### config.mk
export PLATFORM = asap7
export DESIGN_NAME = led_matrix_driver
export DESIGN_NICKNAME = d
export VERILOG_FILES = /design/src/rtl/seq_pkg.sv /design/src/rtl/led_row_decode.sv /design/src/rtl/led_matrix_driver.sv
export SDC_FILE = /design/constraint.sdc
export NUM_CORES = 1
export LEC_CHECK = 0
export BUFFER_PORTS_ARGS = -buffer_cell BUFx2_ASAP7_75t_R
export CORE_MARGIN = 2
export CORE_UTILIZATION = 61
export CORNER = TC
export CTS_CLUSTER_SIZE = 8
export DETAILED_ROUTE_END_ITERATION = 12
export PLACE_DENSITY_LB_ADDON = 0.3
export SLEW_MARGIN = 40
export SYNTH_ARGS = -nofsm -noshare
export SYNTH_HDL_FRONTEND = slang
export SYNTH_SLANG_ARGS = --single-unit
export TNS_END_PERCENT = 10
### constraint.sdc
# times in ps, capacitances in fF
create_clock -name clk -period 510 [get_ports clk]
set_input_delay 51 -clock clk [delete_from_list [all_inputs] [get_ports clk]]
set_output_delay 51 -clock clk [all_outputs]
set_load 5 [all_outputs]
### src/rtl/seq_pkg.sv
// Shared sequencer definitions: step geometry, pitch width and the LED scan FSM states.
package seq_pkg;

   localparam int NUM_BEATS = 16;
   localparam int PITCH_W   = 4;

   typedef enum logic {
      BLANK = 1'b0,
      DRIVE = 1'b1
   } led_state_t;

   typedef logic [$clog2(NUM_BEATS)-1:0] beat_idx_t;

endpackage

### src/rtl/led_row_decode.sv
// Combinational decode of one grid row from the frame snapshot into column lit bits.
// With LED_PLAYHEAD_EN defined, the playhead cell is inverted.
module led_row_decode
   import seq_pkg::*;
#(
   parameter int NUM_ROWS = 4,
   parameter int NUM_COLS = 4,
   parameter int ROW_W    = 2,
   parameter int IDX_W    = 4
) (
   input  logic [NUM_ROWS*NUM_COLS*PITCH_W-1:0] beats,
   input  logic [IDX_W-1:0]                     beat_count,
   input  logic [ROW_W-1:0]                     row,
   output logic [NUM_COLS-1:0]                  lit
);

   // NOTE: lit gets a default before the loop so no path through this block leaves it unassigned (no latch).
   always_comb begin
      lit = '0;
      for (int c = 0; c < NUM_COLS; c++) begin
         lit[c] = |beats[(int'(row) * NUM_COLS + c) * PITCH_W +: PITCH_W];
`ifdef LED_PLAYHEAD_EN
         lit[c] = lit[c] ^ (beat_count == IDX_W'(int'(row) * NUM_COLS + c));
`endif
      end
   end

`ifdef LED_PLAYHEAD_EN
`else
   logic unused_beat_count;
   assign unused_beat_count = ^beat_count;
`endif

endmodule

### src/rtl/led_matrix_driver.sv
// Time-multiplexed 4x4 LED grid driver: BLANK/DRIVE row scan, per-frame input snapshot, duty control.
// Optional playhead highlight is enabled with LED_PLAYHEAD_EN.
module led_matrix_driver
   import seq_pkg::*;
#(
   parameter int NUM_ROWS     = 4,
   parameter int NUM_COLS     = 4,
   parameter int ROW_CYCLES   = 3000,
   parameter int BLANK_CYCLES = 16
) (
   input  logic                                   clk,
   input  logic                                   rst_n,
   input  logic [NUM_ROWS*NUM_COLS*PITCH_W-1:0]   beats,
   input  logic [$clog2(NUM_ROWS*NUM_COLS)-1:0]   beat_count,
   input  logic [2:0]                             brightness,
   output logic [NUM_ROWS-1:0]                    row_n,
   output logic [NUM_COLS-1:0]                    col,
   output logic                                   frame_start
);

   localparam int IDX_W   = $clog2(NUM_ROWS * NUM_COLS);
   localparam int ROW_W   = (NUM_ROWS > 1) ? $clog2(NUM_ROWS) : 1;
   localparam int CNT_MAX = (ROW_CYCLES > BLANK_CYCLES) ? ROW_CYCLES : BLANK_CYCLES;
   localparam int CNT_W   = $clog2(CNT_MAX + 1);
   localparam int BEATS_W = NUM_ROWS * NUM_COLS * PITCH_W;

   localparam logic [CNT_W-1:0] DUTY_STEP = CNT_W'(ROW_CYCLES / 8);
   localparam logic [CNT_W-1:0] BLANK_END = CNT_W'(BLANK_CYCLES - 1);
   localparam logic [CNT_W-1:0] DRIVE_END = CNT_W'(ROW_CYCLES - 1);
   localparam logic [ROW_W-1:0] LAST_ROW  = ROW_W'(NUM_ROWS - 1);

   led_state_t          state_q, state_d;
   logic [ROW_W-1:0]    row_q, row_d;
   logic [CNT_W-1:0]    cnt_q, cnt_d;

   logic [BEATS_W-1:0]  snap_beats_q, snap_beats_d;
   logic [IDX_W-1:0]    snap_bc_q, snap_bc_d;
   logic [2:0]          snap_bright_q, snap_bright_d;

   logic [NUM_ROWS-1:0] row_n_q, row_n_d;
   logic [NUM_COLS-1:0] col_q, col_d;
   logic                frame_start_q, frame_start_d;

   logic [NUM_COLS-1:0] lit;
   logic [CNT_W-1:0]    duty_limit;

   led_row_decode #(
      .NUM_ROWS (NUM_ROWS),
      .NUM_COLS (NUM_COLS),
      .ROW_W    (ROW_W),
      .IDX_W    (IDX_W)
   ) u_decode (
      .beats      (snap_beats_q),
      .beat_count (snap_bc_q),
      .row        (row_q),
      .lit        (lit)
   );

   // Brightness 7 yields exactly ROW_CYCLES, so the columns stay on for the whole DRIVE window.
   assign duty_limit = (CNT_W'(snap_bright_q) + CNT_W'(1)) * DUTY_STEP;

   always_comb begin
      state_d       = state_q;
      row_d         = row_q;
      cnt_d         = cnt_q + CNT_W'(1);
      snap_beats_d  = snap_beats_q;
      snap_bc_d     = snap_bc_q;
      snap_bright_d = snap_bright_q;
      row_n_d       = '1;
      col_d         = '0;
      frame_start_d = 1'b0;

      unique case (state_q)
         BLANK: begin
            if (row_q == '0 && cnt_q == '0) begin
               snap_beats_d  = beats;
               snap_bc_d     = beat_count;
               snap_bright_d = brightness;
               frame_start_d = 1'b1;
            end
            if (cnt_q == BLANK_END) begin
               state_d = DRIVE;
               cnt_d   = '0;
            end
         end
         DRIVE: begin
            row_n_d = ~(NUM_ROWS'(1) << row_q);
            col_d   = (cnt_q < duty_limit) ? lit : '0;
            if (cnt_q == DRIVE_END) begin
               state_d = BLANK;
               cnt_d   = '0;
               row_d   = (row_q == LAST_ROW) ? '0 : row_q + ROW_W'(1);
            end
         end
         default: begin
            state_d = BLANK;
            cnt_d   = '0;
         end
      endcase
   end

   // NOTE: sequential state uses non-blocking assignments so every flop samples pre-edge values.
   always_ff @(posedge clk or negedge rst_n) begin
      if (!rst_n) begin
         state_q       <= BLANK;
         row_q         <= '0;
         cnt_q         <= '0;
         snap_beats_q  <= '0;
         snap_bc_q     <= '0;
         snap_bright_q <= '0;
         row_n_q       <= '1;
         col_q         <= '0;
         frame_start_q <= 1'b0;
      end else begin
         state_q       <= state_d;
         row_q         <= row_d;
         cnt_q         <= cnt_d;
         snap_beats_q  <= snap_beats_d;
         snap_bc_q     <= snap_bc_d;
         snap_bright_q <= snap_bright_d;
         row_n_q       <= row_n_d;
         col_q         <= col_d;
         frame_start_q <= frame_start_d;
      end
   end

   assign row_n       = row_n_q;
   assign col         = col_q;
   assign frame_start = frame_start_q;

endmodule

Word level (Yosys, flattened, before mapping) --
Cells that the tools add are included.
Word-level totals: register bits after elaboration 91, output and inout bits 9, word-level logic and storage cells 47
Operators by class: $add $sub $neg 6, $mul 1, $lt $le $gt $ge 1, equality and inequality tests 3, shift-type cells 5, muxes and demuxes 12, bitwise operators 2, reduce and logical (&&, ||, !) cells 9
Operators by type and width (count):
- $shiftx 64x32->4 | 3
- $shiftx 64x7->4 | 1
- $mux 12 | 2
- $pmux 12 s2 | 1
- $reduce_or 4->1 | 4
- $add 12x1->12 const B | 1
- $eq 12x12->1 const B | 1
- $eq 12x4->1 const B | 1
- $logic_not 12->1 | 1
- $lt 12x12->1 | 1
- $mul 4x9->12 const B | 1
- $mux 4 | 3
- $add 4x2->5 const B | 2
- $add 4x1->5 const B | 1
- $add 3x1->4 const B | 1
- $mux 1 | 4
- $not 4->4 | 1
- $reduce_and 2->1 | 2
- $shl 1x2->4 const A | 1
- $add 2x1->2 const B | 1
- $eq 2x2->1 const B | 1
- $logic_not 2->1 | 1
- $mux 2 | 1
- $pmux 1 s2 | 1
- 2 further kinds | 2

Longest topological paths before layout --
Gate-level depths: netlist of the first run.
depth after elaboration 5, mapped depth 8, mapped depth without buffers 6

Hierarchy --
A second synthesis of the first run with hierarchy kept.
Second synthesis, totals: cells, all modules 484, area total of the unflattened synthesis 68.599 µm²
Modules (own cells, without submodules):
- led_matrix_driver | instances 1, cells an instance 455, area an instance 65.435 µm², sequential area each 36.013 µm²
- led_row_decode | instances 1, cells an instance 29, area an instance 3.164 µm², sequential area each 0.000 µm²

Least setup slack after synthesis of the first run --
Ideal clock, no wire load.
path kind register to register, start register cnt_q[0], end register cnt_q[11], setup time 18.5 ps, data arrival time 298.6 ps, data required time 491.5 ps, path slack 192.9 ps, cell stages (with the launch flop) 7, period minus slack after synthesis 317.1 ps, path through DFFASRHQNx1 > OR4x2 > OR5x1 > OR2x2 > OR3x1 > XNOR2x1 > AND2x4
Between the ends: word-level cells in the longest chain between the ends 3
RTL lines:
- start: declaration | RTL line led_matrix_driver.sv:34 | logic [CNT_W-1:0] cnt_q, cnt_d;
- start signal: assignment | RTL line led_matrix_driver.sv:117 | cnt_q <= cnt_d;
- $add 12x1->12 (tied with other cells) | RTL line led_matrix_driver.sv:65 | cnt_d = cnt_q + CNT_W'(1);
- $mux 12 (on tied branches) | RTL line led_matrix_driver.sv:89, led_matrix_driver.sv:81
- $pmux 12 s2 (*) | RTL line led_matrix_driver.sv:73 | unique case (state_q)
- via cnt_d[11] | RTL line led_matrix_driver.sv:34
The timed path passes the listed nets; every way through them passes the cells marked *. A chain may end at the register's enable or synchronous reset.

Final worst setup path of the first run --
start register cnt_q[5], end register snap_beats_q[33]
Between the ends: word-level cells in the longest chain between the ends 3
RTL lines:
- $logic_not 12->1 | RTL line led_matrix_driver.sv:75 | if (row_q == '0 && cnt_q == '0) begin
- $logic_and 1x1->1 | RTL line led_matrix_driver.sv:75
- $reduce_and 2->1 (no source line)
- end signal: assignment | RTL line led_matrix_driver.sv:118 | snap_beats_q <= snap_beats_d;
- end: declaration | RTL line led_matrix_driver.sv:36 | logic [BEATS_W-1:0] snap_beats_q, snap_beats_d;
No other way between the ends.

==> results of run 1 <==
-- registers in the layout, summed over array words and instances (netlist names) --
signal	count
snap_beats_q	64
cnt_q	12
col	4
row_n	4
snap_bright_q	3
row_q	2
frame_start	1
state_q	1
-- per-layer routing --
layer	share of wire [%]	vias up	track usage (%)
M1	-	1733	-
M2	32	2473	17.11
M3	50	366	16.17
M4	13	56	2.859
M5	4.6	2	2.805
M6	0	2	0
M7	0	-	0
-- layout make-up --
cell class                      count  area, sq um
Multi-Input combinational cell    260        25.52
Fill cell                         454        20.91
Clock buffer                       13        1.414
Timing Repair Buffer              146        10.76
Sequential cell                    91        34.50
Tap cell                           74        2.158
Inverter                           26        1.137
Clock inverter                      3       0.5103
Tie cell                           91        3.980
-- worst max-delay path: cells and delay by family (launching register included) --
family                 cells  cell delay (ps)
AO/OA/AOI/OAI              1               28
buffers and inverters      1               57
flip-flops                 1               94
AND/OR/NAND/NOR            4              141
-- power breakdown --
group | switching, mW | total, mW | internal, mW
logic | 0.0223 | 0.0485 | 0.0262
clock network | 0.0721 | 0.123 | 0.0510
registers | 0.00738 | 0.174 | 0.166
total | 0.102 | 0.345 | 0.243
-- timing repair --
action                                 CTS  global route
setup endpoints to repair                0             0
endpoints found under the hold margin  102             0
hold buffers                            66             0
-- path summary, 6_finish.rpt --
check,cells past startpoint,slack [ps],end,from
max,6,146,snap_beats_q[33],cnt_q[5]
min,2,6,snap_beats_q[18],rst_n
max reg2reg,6,146,snap_beats_q[33],cnt_q[5]
min reg2reg,0,68,cnt_q[0],cnt_q[0]
max in group asynchronous,3,363,snap_beats_q[28],rst_n
min in group clk,4,6,snap_bright_q[0],brightness[0]
-- placed cells by master (no fill, tap or decap), types with 2 or more instances in the layout --
| cell type | instances |
|---|---|
| BUFx10 | 2 |
| XOR2x2 | 3 |
| OR4x1 | 2 |
| OR2x2 | 5 |
| AND5x1 | 10 |
| TIEHIx1 | 91 |
| AND2x2 | 7 |
| OAI21x1 | 4 |
| NAND2x1 | 14 |
| AO221x1 | 2 |
| AO22x1 | 2 |
| OR5x1 | 3 |
| NOR2x1 | 65 |
| BUFx2 | 151 |
| AO21x1 | 72 |
| AND3x1 | 8 |
| OA21x2 | 7 |
| BUFx8 | 2 |
| OA22x2 | 4 |
| XNOR2x2 | 5 |
| DFFASRHQNx1 | 91 |
| INVx1 | 26 |
| BUFx3 | 3 |
| AND4x1 | 10 |
| OR3x1 | 22 |
| AOI22x1 | 2 |
| OA211x2 | 6 |
-- per-stage QoR --
| step | total power, mW | util (%) | std cells | hold slack (ps) |
|---|---|---|---|---|
| global placement | 0.2172 | 72.60 | 622 | 68.99 |
| floorplan | 0.2024 | - | 493 | 24.33 |
| global route | 0.3554 | 79.27 | 704 | 1.257 |
| finish | 0.3452 | 79.27 | 704 | 5.587 |
| CTS | 0.3444 | 79.27 | 704 | 5.144 |
| detailed placement | 0.2180 | 72.60 | 622 | 68.75 |
-- cell families (layout without fill, tap and decap cells) --
kind of cell	Yosys count	after routing
buf+inv	51	188
other cells	1	91
flops	91	91
xor+xnor	9	9
compound gates	103	103
simple gates	148	148
==> results.cfg, run 1 <==
[drt]
m2_length_um = 421
routedWlPerCell_um = 1.851
drtIter0Drc = 103
drt-total-wl_um = 1303
vias_per_cell = 6.580
first_pass_iters = 4
ant_nets = 0
dr_wl_m3_um = 648
m4_length_um = 171
drc_errors = 0
vias = 4632

[logic_synthesis]
synth_simple_gate_area_share_pct = 21.46
synthTopCellsByArea = DFFASRHQNx1, AO21x1, NOR2x1
ys_seq_area_share_pct = 54.48
syn-cell-area_sq_um = 63.32
yosysMostFrequentCell = DFFASRHQNx1
synthXorXnorAreaFrac_pct = 2.303
synth_comb_area_leader = simple AND/OR/NAND/NOR gates
synth-seq-cells = 91
synth_warnings = 1
syn_avg_cell_area_sq_um = 0.1571
synthCells = 403
synthFlopType = DFFASRHQNx1
synth_top_cells_by_count = DFFASRHQNx1, AO21x1, NOR2x1, INVx1, OR3x1
yosysTopAreaCell = DFFASRHQNx1
async_flop_share_pct = 100.0
synthAdderAreaFrac_pct = 0
synth_compound_area_share_pct = 16.53
synth_top_area_share_pct = 54.48
synth.distinct_cells = 33

[sta]
worst_pin_slew_ps = 194.8
slew_headroom_pct = 39.11
finalHoldViolations = 0
fin_tns_setup_ps = 0
setup_slack_ps = 145.9
final-setup-viol-count = 0
rsz0062_at_grt = no
fin_skew_ps = 7.797
slew_viol_final = 0
min_period_over_period_pct = 71.39
period_needed_ps = 364.1
clock.fmax_ghz = 2.746

[min_path]
hp-class = primary input to async pin

[clock_network]
ctsRootBufferMaster = BUFx2
cts.path.max_buffers = 2
cts_sinks = 91
cts_tree = done
cts.reportedPaths.clkPinSlew_ps = 44
htree_levels = 3
postCtsSetupRepairBufs = 0
cts_resized = 0
cts_inserted_buffers = 9
clk-insertion-delay-late_ps = 69

[placed_design]
gp_congestion = 0.6068
hpwl_um = 877.2
placed_area_sq_um = 73.24
pre_cts_ws_ps = 168.0
port_buffers = 77

[critical_path]
critPathKind = register to register
cp.required_ps = 574
arrival_ps = 428
crit_fanout = 100
path_cells = AND4x1 -> AND3x1 -> AND4x1 -> BUFx6f -> NOR2x1 -> AO21x1
start_kind = register
slowest_stage = DFFASRHQNx1
cp_slowest_stage_delay_ps = 94
path_common_cell = AND4x1
worst_setup_path_end_kind = register

[global_route]
gr-total-overflow = 0
grt_max_degree = 101
grt_pass1_vias = 4205
grtUsageTotal_pct = 7.942
grt_pass1_wl_um = 2071

[flow_run]
cap_violations = 0

[power_and_ir_drop]
p_per_area_mw_per_mm2 = 4317
p_leak_nw = 52.93
vdd_drop_max_uv = 2181

[run_status]
status = finished clean

[die]
die_w_um = 14.19
die-area_sq_um = 201.3
ioPinCount = 82
placementRows = 37
chipHeight_um = 14.19
core_area_sq_um = 100.9
start_util_pct = 62.77

[final_layout]
antenna_cells = 0
final_nets = 698
area_growth_pct = 26.30
final_layout_size_suffix_gt1_share_pct = 32.54
fin_area_sq_um = 79.97
Note: power is estimated with default switching activity, not from simulation.
==> inputs of run 2 (changes only) <==
Settings changed: CORE_UTILIZATION 61 to 57.
Clock period 510 ps to 350 ps, I/O delays scaled along.
==> run 2 against run 1 <==
Maximum frequency increased by 11%; sequential share of layout area decreased by 3.5 points; clock power increased by 36%; sequential cell count unchanged; critical path depth unchanged; combinational power increased by 84%; global-route usage increased by 0.48 points; critical path type unchanged.
==> results.cfg, run 2 (synthesis results as in run 1) <==
[clock_network]
clk-insertion-delay-late_ps = 71
cts.path.max_buffers = 2
cts.reportedPaths.clkPinSlew_ps = 43
cts_inserted_buffers = 9
cts_resized = 0
htree_levels = 3
cts_tree = done
cts_sinks = 91
ctsRootBufferMaster = BUFx2

[drt]
drt-total-wl_um = 1476
ant_nets = 0
m4_length_um = 190
routedWlPerCell_um = 1.859
first_pass_iters = 4
dr_wl_m3_um = 748
drc_errors = 0
highest_layer = M5
m2_length_um = 485
drtIter0Drc = 223
vias = 5101
vias_per_cell = 6.424

[critical_path]
arrival_ps = 396
crit_fanout = 93
r2r_end = snap_beats_q[63]
start_kind = register
critPathKind = register to register
worst_setup_path_end_kind = register
cp.required_ps = 417
cp-startpoint = cnt_q[11]
cp_slowest_stage_delay_ps = 83
path_cells = AND4x1 -> AND3x1 -> AND4x1 -> BUFx24 -> NOR2x1 -> AO21x1
path_common_cell = AND4x1
reg2reg_depth = 6
reg2reg_setup_slack_ps = 21
r2r_start = cnt_q[11]
slowest_stage = DFFASRHQNx1
endpoint = snap_beats_q[63]

[placed_design]
placed_area_sq_um = 75.10
hpwl_um = 924.3
pre_cts_ws_ps = 49.20
port_buffers = 77
gp_congestion = 0.5739

[run_status]
status = finished clean

[sta]
slew_headroom_pct = 63.21
min_period_over_period_pct = 94.00
period_needed_ps = 329.0
worst_pin_slew_ps = 117.7
fin_tns_setup_ps = 0
slew_viol_final = 0
rsz0062_at_grt = no
clock.fmax_ghz = 3.040
fin_skew_ps = 8.590
final-setup-viol-count = 0
finalHoldViolations = 0
setup_slack_ps = 21.00

[final_layout]
fillers = 416
final_common_cell = BUFx2
largest_registers = snap_beats_q x64, cnt_q x12
antenna_cells = 0
final_nets = 786
fin_area_sq_um = 87.12
multiInputGateArea_sq_um = 25.52
ff_latch_area_sq_um = 34.50
largest_reg_flops = 64
layout_common_cells = BUFx2, DFFASRHQNx1, TIEHIx1
final_layout_size_suffix_gt1_share_pct = 40.81
top_register = snap_beats_q
area_growth_pct = 37.58

[min_path]
hp-class = primary input to register

[power_and_ir_drop]
p_leak_nw = 62.60
vdd_drop_max_uv = 4008
p_per_area_mw_per_mm2 = 5833

[flow_run]
cap_violations = 0

[die]
die_w_um = 14.54
chipHeight_um = 14.54
core_area_sq_um = 107.5
start_util_pct = 58.91
placementRows = 38
ioPinCount = 82
die-area_sq_um = 211.4

[global_route]
grt_max_degree = 94
gr-total-overflow = 0
grtUsageTotal_pct = 8.420
grt_pass1_vias = 4837
grt_pass1_wl_um = 2352
run 2: what timing repair did:
action                                 CTS  global route
setup buffers                            0             0
hold buffers                           132             4
endpoints found under the hold margin  109            32
run 2: through the flow:
stage / utilization (%) / hold slack, ps / std cells / power [mW]
final: 81.05 / 6.272 / 794 / 0.5082
after global routing: 81.05 / 1.497 / 794 / 0.5218
after CTS: 80.24 / -8.371 / 788 / 0.4999
after detailed placement: 69.87 / 59.83 / 640 / 0.3189
after global placement: 69.87 / 59.50 / 640 / 0.3175
after floorplan: - / 8.332 / 493 / 0.2949
run 2: final cells by class:
class                           instances  share of cell area [%]
Timing Repair Buffer                  234                   20.95
Multi-Input combinational cell        260                   29.29
Tie cell                               91                   4.569
Tap cell                               76                   2.544
Clock inverter                          4                  0.4351
Inverter                               26                   1.305
Clock buffer                           12                   1.305
Sequential cell                        91                   39.60
run 2: where the power goes:
group          internal [mW]  switching (mW)
combinational         0.0506          0.0387
sequential             0.242         0.00952
clock                 0.0591           0.108
total                  0.352           0.156
run 2: worst min-delay path by stage:
stage,cells past startpoint,endpoint,slack (ps),from
5_1_grt,5,snap_beats_q[55],1,beats[55]
3_5_place_dp,2,snap_beats_q[43],60,beats[43]
3_3_place_gp,2,snap_beats_q[33],59,beats[33]
6_report,5,snap_beats_q[55],6,beats[55]
2_1_floorplan,0,row_n[0],8,rst_n
4_1_cts,1,cnt_q[8],-8,rst_n
run 2: routing by layer:
metal	up-vias	global-route usage (%)
M7	-	0
M6	0	0
M5	0	2.435
M4	45	3.087
M3	441	17.53
M2	2705	17.99
M1	1910	-
run 2: critical path: cells and delay by family, from the launching register on:
family / cells / cell delay (ps)
buffers and inverters: 1 / 44
DFF: 1 / 83
AOI/OAI and AO/OA: 1 / 27
and+or+nand+nor: 4 / 143
==> inputs of run 3 (changes only) <==
Settings changed: ABC_AREA set to 1, CORE_UTILIZATION 57 to 58.
==> run 3 against run 2 <==
Register-to-register slack improved by 22 ps; sequential power barely moved; critical endpoint is now snap_beats_q[50]; clock power rose by 10%; die area rose by 3.9%; setup slack improved by 22 ps; sequential cell count did not move; largest cell class unchanged; total power fell by 0.31%; largest power group unchanged; clock skew fell by 2.9 ps.
==> results.cfg, run 3 <==
[critical_path]
path_cells = INVx1 -> OR5x1 -> NOR2x2 -> BUFx6f -> NAND2x1 -> OAI21x1
cp.required_ps = 395
arrival_ps = 352
crit_fanout = 43
worst_setup_path_end_kind = register
critPathKind = register to register
cp_slowest_stage_delay_ps = 79
start_kind = register
slowest_stage = DFFASRHQNx1
reg2reg_setup_slack_ps = 43

[logic_synthesis]
synth-seq-cells = 91
synthTopCellsByArea = DFFASRHQNx1, OAI21x1, NAND2x1
synth_warnings = 1
synth_top_area_share_pct = 50.83
ys_seq_area_share_pct = 50.83
async_flop_share_pct = 100.0
yosysTopAreaCell = DFFASRHQNx1
syn_avg_cell_area_sq_um = 0.1567
yosysMostFrequentCell = NAND2x1
synth_top_cells_by_count = NAND2x1, DFFASRHQNx1, OAI21x1, INVx1, NOR2x1
syn-cell-area_sq_um = 67.87
synthFlopType = DFFASRHQNx1
synthCells = 433
synth.distinct_cells = 29

[global_route]
gr-total-overflow = 0
grt_pass1_wl_um = 2123
grt_max_degree = 44
grtUsageTotal_pct = 7.407
grt_pass1_vias = 4440

[sta]
final-setup-viol-count = 0
min_period_over_period_pct = 87.63
slew_viol_final = 0
period_needed_ps = 306.7
fin_tns_setup_ps = 0
clock.fmax_ghz = 3.260
fin_skew_ps = 5.706
slew_headroom_pct = 69.17
setup_slack_ps = 43.28
worst_pin_slew_ps = 98.64
rsz0062_at_grt = no
finalHoldViolations = 0

[min_path]
hp-class = primary input to register

[power_and_ir_drop]
finalPower_uw = 506.6
clkPwrFrac_pct = 36.2
vdd_drop_max_uv = 4218
p_comb_share_pct = 13.8
p_sw_uw = 151.2
p_per_area_mw_per_mm2 = 5849
netSwitchingFraction_pct = 29.84
intPower_uw = 355.4
p_leak_nw = 62.75
seq_power_share_pct = 50.0

[drt]
routedWlPerCell_um = 1.675
vias = 4541
highest_layer = M5
m2_length_um = 436
vias_per_cell = 5.991
drc_errors = 0
dr_wl_m3_um = 629
drt-total-wl_um = 1270
drtIter0Drc = 95
m4_length_um = 132
first_pass_iters = 4
ant_nets = 0

[final_layout]
top_register = snap_beats_q
fin_cells = 758
layout_common_cells = BUFx2, NAND2x1, DFFASRHQNx1, TIEHIx1, OAI21x1
area_growth_pct = 27.63
final_layout_size_suffix_gt1_share_pct = 30.00
final_common_cell = BUFx2
antenna_cells = 0
largest_registers = snap_beats_q x64, cnt_q x12
largest_reg_flops = 64
final_nets = 749
fillers = 528

[clock_network]
htree_levels = 3
cts.path.max_buffers = 2
cts_sinks = 91
cts_inserted_buffers = 9
cts.reportedPaths.clkPinSlew_ps = 30
clk-insertion-delay-late_ps = 66
postCtsSetupRepairBufs = 0
ctsRootBufferMaster = BUFx4
cts_resized = 0
cts_tree = done

[die]
die-area_sq_um = 219.5
chipHeight_um = 14.82
die_w_um = 14.82
start_util_pct = 59.98
ioPinCount = 82
placementRows = 39
core_area_sq_um = 113.2

[placed_design]
hpwl_um = 962.5
gp_congestion = 0.5629
dp.cells = 673
pre_cts_ws_ps = 48.47
port_buffers = 77

[flow_run]
cap_violations = 0

[run_status]
status = finished clean
-- run 3: timing repair --
| item | CTS | global route |
|---|---|---|
| setup endpoints to repair | 0 | 0 |
| hold endpoints to repair | 82 | 0 |
| hold buffers | 70 | 0 |
-- run 3: final cells by class --
class,instances,area (sq um),area share [%]
sequential,91,34.50,39.82
clock buffer,11,1.327,1.532
timing repair buffer,163,12.83,14.81
inverter,30,1.327,1.532
tap,78,2.274,2.626
clock inverter,4,0.5832,0.6733
tie,91,3.980,4.595
multi-input combinational,290,29.80,34.40
-- run 3: power groups by stage --
stage          logic, mW  clock network (mW)  registers [mW]
6_report          0.0697               0.184           0.253
5_1_grt           0.0739               0.193           0.254
4_1_cts           0.0692               0.184           0.254
3_5_place_dp      0.0558                   0           0.261
3_3_place_gp      0.0527                   0           0.260
2_1_floorplan     0.0311                   0           0.258
-- run 3: path summary, 6_finish.rpt --
check | startpoint | endpoint | depth (start not counted)
worst max-delay path | cnt_q[3] | snap_beats_q[50] | 6
worst min-delay path | beats[62] | snap_beats_q[62] | 4
worst max register to register | cnt_q[3] | snap_beats_q[50] | 6
worst min register to register | snap_beats_q[61] | snap_beats_q[61] | 1
max in group asynchronous | rst_n | row_n[3] | 5
min in group asynchronous | rst_n | cnt_q[10] | 4
-- run 3: through the flow --
stage          hold slack, ps  area [sq um]  utilization, %
2_1_floorplan           8.332         71.81               -
3_3_place_gp            55.30         79.02           69.84
3_5_place_dp            38.55         79.61           70.35
4_1_cts                 3.030         86.62           76.55
5_1_grt                0.2091         86.62           76.55
6_report                2.653         86.62           76.55
-- run 3: routing by layer --
metal / up-vias / GRT usage (%)
M1: 1798 / -
M2: 2434 / 16.07
M3: 263 / 14.86
M4: 46 / 2.493
M5: 0 / 2.960
M6: 0 / 0
M7: - / 0
-- run 3: critical path: cells and delay by family, from the launching register on --
| kind | cells | cell delay (ps) |
|---|---|---|
| AO/OA/AOI/OAI | 1 | 11 |
| buffers and inverters | 2 | 72 |
| flip-flops | 1 | 79 |
| AND/OR/NAND/NOR | 3 | 105 |
-- run 3: logic make-up after synthesis --
group	Yosys count	synth area share [%]
and+or+nand+nor	171	22.84
adders and majority gates	1	0.1933
DFF	91	50.83
AOI/OAI and AO/OA	103	17.29
buffers and inverters	51	5.199
other	1	0.06445
xor gates and xnor gates	15	3.588
